==> config.mk <==
export PLATFORM = asap7
export DESIGN_NAME = neopixel_tx_multi
export DESIGN_NICKNAME = d
export VERILOG_FILES = /design/src/rtl/neopixel_tx_multi.sv
export SDC_FILE = /design/constraint.sdc
export NUM_CORES = 1
export LEC_CHECK = 0
export BUFFER_PORTS_ARGS = -buffer_cell BUFx2_ASAP7_75t_R
export CAP_MARGIN = 5
export CELL_PAD_IN_SITES_DETAIL_PLACEMENT = 1
export CELL_PAD_IN_SITES_GLOBAL_PLACEMENT = 2
export CORE_MARGIN = 1.5
export CORE_UTILIZATION = 41
export CORNER = TC
export CTS_BUF_LIST = BUFx4_ASAP7_75t_R BUFx8_ASAP7_75t_R
export DETAILED_ROUTE_END_ITERATION = 7
export GPL_TIMING_DRIVEN = 0
export HOLD_SLACK_MARGIN = 2.0
export PLACE_DENSITY = 0.8
export SYNTH_ARGS = -nofsm -noshare
export SYNTH_HDL_FRONTEND = slang
export SYNTH_SLANG_ARGS = --single-unit
==> constraint.sdc <==
# times in ps, capacitances in fF
create_clock -name i_clk -period 500 [get_ports i_clk]
set_input_delay 75 -clock i_clk [delete_from_list [all_inputs] [get_ports i_clk]]
set_output_delay 75 -clock i_clk [all_outputs]
set_load 0.5 [all_outputs]
==> src/rtl/neopixel_tx_multi.sv <==
// WS2812/SK6812 frame serialiser: streams N pixels from a synchronous pixel RAM onto one data line.
// Optional global brightness scaling is enabled with the macro NEOPIXEL_TX_BRIGHTNESS_EN.
module neopixel_tx_multi #(
  parameter int BPP    = 24,
  parameter int ADDR_W = 8,
  parameter int T0H    = 8,
  parameter int T0L    = 24,
  parameter int T1H    = 16,
  parameter int T1L    = 16,
  parameter int TRESET = 2200,
  parameter int CNT_W  = 16
) (
  input  logic              i_clk,
  input  logic              i_reset,
  input  logic              i_start,
  input  logic              i_repeat,
  input  logic [ADDR_W:0]   i_num_pixels,
  output logic [ADDR_W-1:0] o_mem_addr,
  input  logic [BPP-1:0]    i_mem_data,
`ifdef NEOPIXEL_TX_BRIGHTNESS_EN
  input  logic [7:0]        i_brightness,
`endif
  output logic              o_busy,
  output logic              o_done,
  output logic              o_led_out
);

  localparam int BIT_W = $clog2(BPP);

  localparam logic [2:0] S_IDLE  = 3'd0;
  localparam logic [2:0] S_FETCH = 3'd1;
  localparam logic [2:0] S_HIGH  = 3'd2;
  localparam logic [2:0] S_LOW   = 3'd3;
  localparam logic [2:0] S_LATCH = 3'd4;

  localparam logic [CNT_W-1:0]  C_T0H_LAST = CNT_W'(T0H - 1);
  localparam logic [CNT_W-1:0]  C_T0L_LAST = CNT_W'(T0L - 1);
  localparam logic [CNT_W-1:0]  C_T1H_LAST = CNT_W'(T1H - 1);
  localparam logic [CNT_W-1:0]  C_T1L_LAST = CNT_W'(T1L - 1);
  localparam logic [CNT_W-1:0]  C_TRST_LAST = CNT_W'(TRESET - 1);
  localparam logic [CNT_W-1:0]  C_CNT_ONE  = CNT_W'(1);
  localparam logic [BIT_W-1:0]  C_BIT_LAST = BIT_W'(BPP - 1);
  localparam logic [BIT_W-1:0]  C_BIT_ONE  = BIT_W'(1);
  localparam logic [ADDR_W:0]   C_PIX_ONE  = (ADDR_W+1)'(1);
  localparam logic [ADDR_W-1:0] C_ADDR_ONE = ADDR_W'(1);
  localparam logic [ADDR_W-1:0] C_ADDR_TWO = ADDR_W'(2);

  logic [2:0]       r_state;
  logic [CNT_W-1:0] r_cnt;
  logic [BIT_W-1:0] r_bit_idx;
  logic [ADDR_W:0]  r_pix_idx;
  logic [ADDR_W:0]  r_count;
  logic [BPP-1:0]   r_shift;
  logic [BPP-1:0]   r_pref;
  logic [1:0]       r_pf_dly;

  logic [BPP-1:0]   w_word;
  logic [CNT_W-1:0] w_hi_last;
  logic [CNT_W-1:0] w_lo_last;
  logic             w_last_bit;
  logic             w_last_pix;

`ifdef NEOPIXEL_TX_BRIGHTNESS_EN
  // Each 8-bit channel is scaled by brightness/256 as the word is captured.
  function automatic logic [BPP-1:0] f_scale(input logic [BPP-1:0] w, input logic [7:0] b);
    logic [15:0] p;
    f_scale = '0;
    for (int c = 0; c < BPP/8; c++) begin
      p = {8'd0, w[c*8 +: 8]} * {8'd0, b};
      f_scale[c*8 +: 8] = 8'(p >> 8);
    end
  endfunction

  assign w_word = f_scale(i_mem_data, i_brightness);
`else
  assign w_word = i_mem_data;
`endif

  assign w_hi_last  = r_shift[BPP-1] ? C_T1H_LAST : C_T0H_LAST;
  assign w_lo_last  = r_shift[BPP-1] ? C_T1L_LAST : C_T0L_LAST;
  assign w_last_bit = (r_bit_idx == C_BIT_LAST);
  assign w_last_pix = (r_pix_idx == (r_count - C_PIX_ONE));

  // The address is parked at 0 through LATCH and IDLE so the RAM output is
  // already mem[0] during the single FETCH cycle.
  always_ff @(posedge i_clk) begin
    if (i_reset) begin
      r_state    <= S_IDLE;
      r_cnt      <= '0;
      r_bit_idx  <= '0;
      r_pix_idx  <= '0;
      r_count    <= '0;
      r_shift    <= '0;
      r_pref     <= '0;
      r_pf_dly   <= '0;
      o_mem_addr <= '0;
      o_busy     <= 1'b0;
      o_done     <= 1'b0;
      o_led_out  <= 1'b0;
    end else begin
      o_done <= 1'b0;

      // Prefetch capture lands two edges after an address change: one edge for
      // the RAM to register the address, one to take its output.
      if (r_pf_dly != 2'd0) begin
        r_pf_dly <= r_pf_dly - 2'd1;
        if (r_pf_dly == 2'd1) r_pref <= w_word;
      end

      case (r_state)
        S_IDLE: begin
          o_led_out <= 1'b0;
          r_cnt     <= '0;
          if (i_start && (i_num_pixels != '0)) begin
            r_count    <= i_num_pixels;
            o_mem_addr <= '0;
            o_busy     <= 1'b1;
            r_state    <= S_FETCH;
          end
        end

        S_FETCH: begin
          r_shift    <= w_word;
          r_bit_idx  <= '0;
          r_pix_idx  <= '0;
          o_mem_addr <= C_ADDR_ONE;
          r_pf_dly   <= 2'd2;
          r_cnt      <= '0;
          o_led_out  <= 1'b1;
          r_state    <= S_HIGH;
        end

        S_HIGH: begin
          if (r_cnt == w_hi_last) begin
            r_cnt     <= '0;
            o_led_out <= 1'b0;
            r_state   <= S_LOW;
          end else begin
            r_cnt <= r_cnt + C_CNT_ONE;
          end
        end

        S_LOW: begin
          if (r_cnt == w_lo_last) begin
            r_cnt <= '0;
            if (!w_last_bit) begin
              r_shift   <= {r_shift[BPP-2:0], 1'b0};
              r_bit_idx <= r_bit_idx + C_BIT_ONE;
              o_led_out <= 1'b1;
              r_state   <= S_HIGH;
            end else if (!w_last_pix) begin
              r_shift    <= r_pref;
              r_bit_idx  <= '0;
              r_pix_idx  <= r_pix_idx + C_PIX_ONE;
              o_mem_addr <= r_pix_idx[ADDR_W-1:0] + C_ADDR_TWO;
              r_pf_dly   <= 2'd2;
              o_led_out  <= 1'b1;
              r_state    <= S_HIGH;
            end else begin
              o_mem_addr <= '0;
              r_state    <= S_LATCH;
            end
          end else begin
            r_cnt <= r_cnt + C_CNT_ONE;
          end
        end

        S_LATCH: begin
          o_led_out <= 1'b0;
          if (r_cnt == C_TRST_LAST) begin
            r_cnt  <= '0;
            o_done <= 1'b1;
            if (i_repeat && (i_num_pixels != '0)) begin
              r_count    <= i_num_pixels;
              o_mem_addr <= '0;
              r_state    <= S_FETCH;
            end else begin
              o_busy  <= 1'b0;
              r_state <= S_IDLE;
            end
          end else begin
            r_cnt <= r_cnt + C_CNT_ONE;
          end
        end

        default: begin
          o_led_out <= 1'b0;
          o_busy    <= 1'b0;
          r_state   <= S_IDLE;
        end
      endcase
    end
  end

endmodule

==> results.md <==
* Tot GR Track Use at approximately 7.5%
* Synthesized instance count at 652
* Chip height at 17.2 um
* Max Transition Viols Final at 0
* Pre-CTS setup slack at 93.0 ps
* Fmax at 2450 MHz
* Maximum VDD drop at 2110 uV
* Initial Utilization at 41.6%
* Final nets at 746
* CTS tree: done
* Multi-input gate area at 45.9 um2
* Die Wd at 17.2 um
* Outcome: finished clean
* Total die area at a little under 300 um2
* Final Skew at 6.37 ps
* Yosys cell types at 34
* Routed len/inst at 2.25 um
* Wl on M2 at 804 um
* Vias/cell at about 7.5
* HP Class: primary input to register
* Crit-path cells: AND4x1 -> BUFx6f -> AND4x1 -> XNOR2x2 -> OA211x2 -> BUFx6f -> AO21x1 -> BUFx3 -> BUFx3 -> OAI22x1 -> AND2x2
* Crit path arrival time at 464 ps
* Hold Buf Count CTS at 0
* # diodes at 0
* Share of layout cells above drive strength 1 at about 38%
* Post-DP HPWL at 1360 um
* Routability cong. at 0.543
* Residual DRC count at 0
* Global route total overflow at 0
* Reg area at 30.0 um2
* First-pass GRT wire length at 2970 um
* DR iter-0 viols at between 100 and 150
* Slew margin rel. at 69.4%
* Synth top area share at 36.2%
* CP max-delay cell: DFFHQNx1
* Setup CP Type: register to register
* Register area share after synthesis at between 30% and 40%
* Root buffer cell: BUFx4
* Crit path time final at slightly above 400 ps
* Io pins at 48
* Clock sink count at 103
* Syn_area_per_cell at 0.127 um2
* Total number of vias at 6107
* Pwr dens at just over 7000 mW/mm2
* Setup-failing EPs final at 0
* Fillers at 1315
* Area delta synth->final at 9.54%
* Startpoint Class: register
* Total power at between 600 and 700 uW
* # port buffers at 46
* WL M4 at 82 um
* Setup bufs post-CTS at 0
* PostCTS Resize Cnt at 0
* DRT Wirelength at 1840 um
* Setup slack after layout at between 90 and 100 ps
* Final Cycle Share at 81.6%
* RSZ-0062 raised after global routing: no
* CTS H-tree depth at 3
* Syn nets at 689
* Largest stage delay, worst path at ~77 ps
* Clk slew on worst S/H paths at 33 ps
* Routed M3 length at 905 um
* Crit Path Max Fanout at 10
* Critical path endpoint category: register
* P_leak at 0.0833 uW
* Hold_ws at about 34 ps
* Core ar. at 199 um2
* Vias in the first global route at 5942
* Worst-Skew Late Latency at just under 70 ps
* Post-synthesis cell type with the largest combined area: DFFHQNx1
* Final Core Density at between 40% and 50%
* Final TNS setup at 0 ps
* DR pass1 iterations at 4
* Seq cells post-synth at 103
* Synth Cell Area at 83.0 um2
* Clk buf depth at 2
* Worst-margin pin slew at 98.0 ps
* Ys flop type: DFFHQNx1
* Post-synth ARST share at 0%
* Max-Cap Viols at 0
* Hold Fails Final Rpt at 0
* Num CTS Buffers at 9
* Most area-consuming cells after synthesis: DFFHQNx1 (36%), OA211x2 (12%), NAND2x1 (7.7%), OAI21x1 (4.6%), AO21x1 (4.2%)
* YS warnings at 1
* Largest net degree at the start of global routing at 16
* DRT antenna net count at 0
* # rows at 52
* CP Data Required Time at 556 ps
registers in the layout, indices dropped and copies added (netlist names):
register,count
r_bit_idx,5
o_led_out,1
r_cnt,16
r_pf_dly,2
r_pix_idx,9
o_done,1
r_shift,24
r_state,3
r_pref,24
r_count,9
o_busy,1
o_mem_addr,8
through the flow:
stage / area, um2 / std cells
4_1_cts: 90.9 / 817
3_5_place_dp: 89.4 / 802
3_3_place_gp: 89.4 / 802
5_1_grt: 90.9 / 817
2_1_floorplan: 83.0 / 652
6_report: 90.9 / 817
logic make-up (layout without fill, tap and decap cells):
| kind of cell | Yosys count | in the layout | share of synthesized area, % |
|---|---|---|---|
| AO/OA/AOI/OAI | 198 | 198 | 27.2 |
| flip-flops | 103 | 103 | 36.2 |
| AND/OR/NAND/NOR | 216 | 216 | 23.9 |
| XOR/XNOR | 22 | 22 | 4.25 |
| buffers and inverters | 113 | 174 | 8.49 |
routing by layer:
metal	global-route usage (%)	share of wire [%]	up-vias
M1	-	-	2399
M2	17.8	44	3441
M3	15.3	49	224
M7	0	0	-
M4	1.47	4.5	43
M5	1.80	2.6	0
M6	0	0	0
final cells by class:
| type | instances | area share [%] |
|---|---|---|
| flip-flops and latches | 103 | 33.0 |
| inverters | 65 | 3.13 |
| clock buffers | 12 | 1.43 |
| repair buffers | 46 | 3.69 |
| well taps | 104 | 3.34 |
| plain buffers | 48 | 4.62 |
| clock inverters | 3 | 0.257 |
| multi-input cells | 436 | 50.5 |
critical path, delay by kind of cell, from the launching register on:
kind | cells | cell delay, ps
AOI/OAI and AO/OA | 3 | 77
xor gates and xnor gates | 1 | 36
buffers and inverters | 4 | 103
DFF | 1 | 77
and+or+nand+nor | 3 | 100
where the power goes:
part	switching (uW)	leakage, uW	internal, uW
sequential	24.0	0.0228	287
combinational	108	0.0587	105
clock	81.4	0.00181	49.0
final timing paths:
check | startpoint | to | slack [ps] | depth (start not counted)
setup reg to reg | r_count[1] | o_mem_addr[4] | 92 | 11
setup / recovery | r_count[1] | o_mem_addr[4] | 92 | 11
hold / removal | i_mem_data[10] | r_pref[10] | 34 | 2
hold reg to reg | o_mem_addr[7] | o_mem_addr[7] | 68 | 2
cells in the mapped netlist, types with 13 or more instances:
| cell type | instances |
|---|---|
| OR2x2 | 13 |
| NOR2x1 | 19 |
| AND2x2 | 21 |
| INVx1 | 65 |
| OA21x2 | 13 |
| OA211x2 | 86 |
| OAI21x1 | 33 |
| AND3x1 | 25 |
| DFFHQNx1 | 103 |
| OR3x1 | 28 |
| NAND2x1 | 73 |
| AO21x1 | 40 |
| BUFx2 | 38 |
cells in the final DEF (no fill, tap or decap), types with 3 or more instances in the layout:
cell type    n
OA21x2      13
OAI22x1      7
OAI21x1     33
AOI21x1      8
OR3x1       28
AND2x2      21
AO21x1      40
BUFx6f       3
AOI211x1     3
XNOR2x2     11
INVx1       65
OR5x1        6
XOR2x2      11
OA211x2     86
OR2x2       13
AND4x1      12
DFFHQNx1   103
BUFx4       11
AND3x1      25
BUFx2       84
OR4x1       10
NOR2x1      19
NAND2x1     73
BUFx3        4
AND5x1       5
AO32x1       3
No activity file was read; power rests on OpenSTA's default activity.
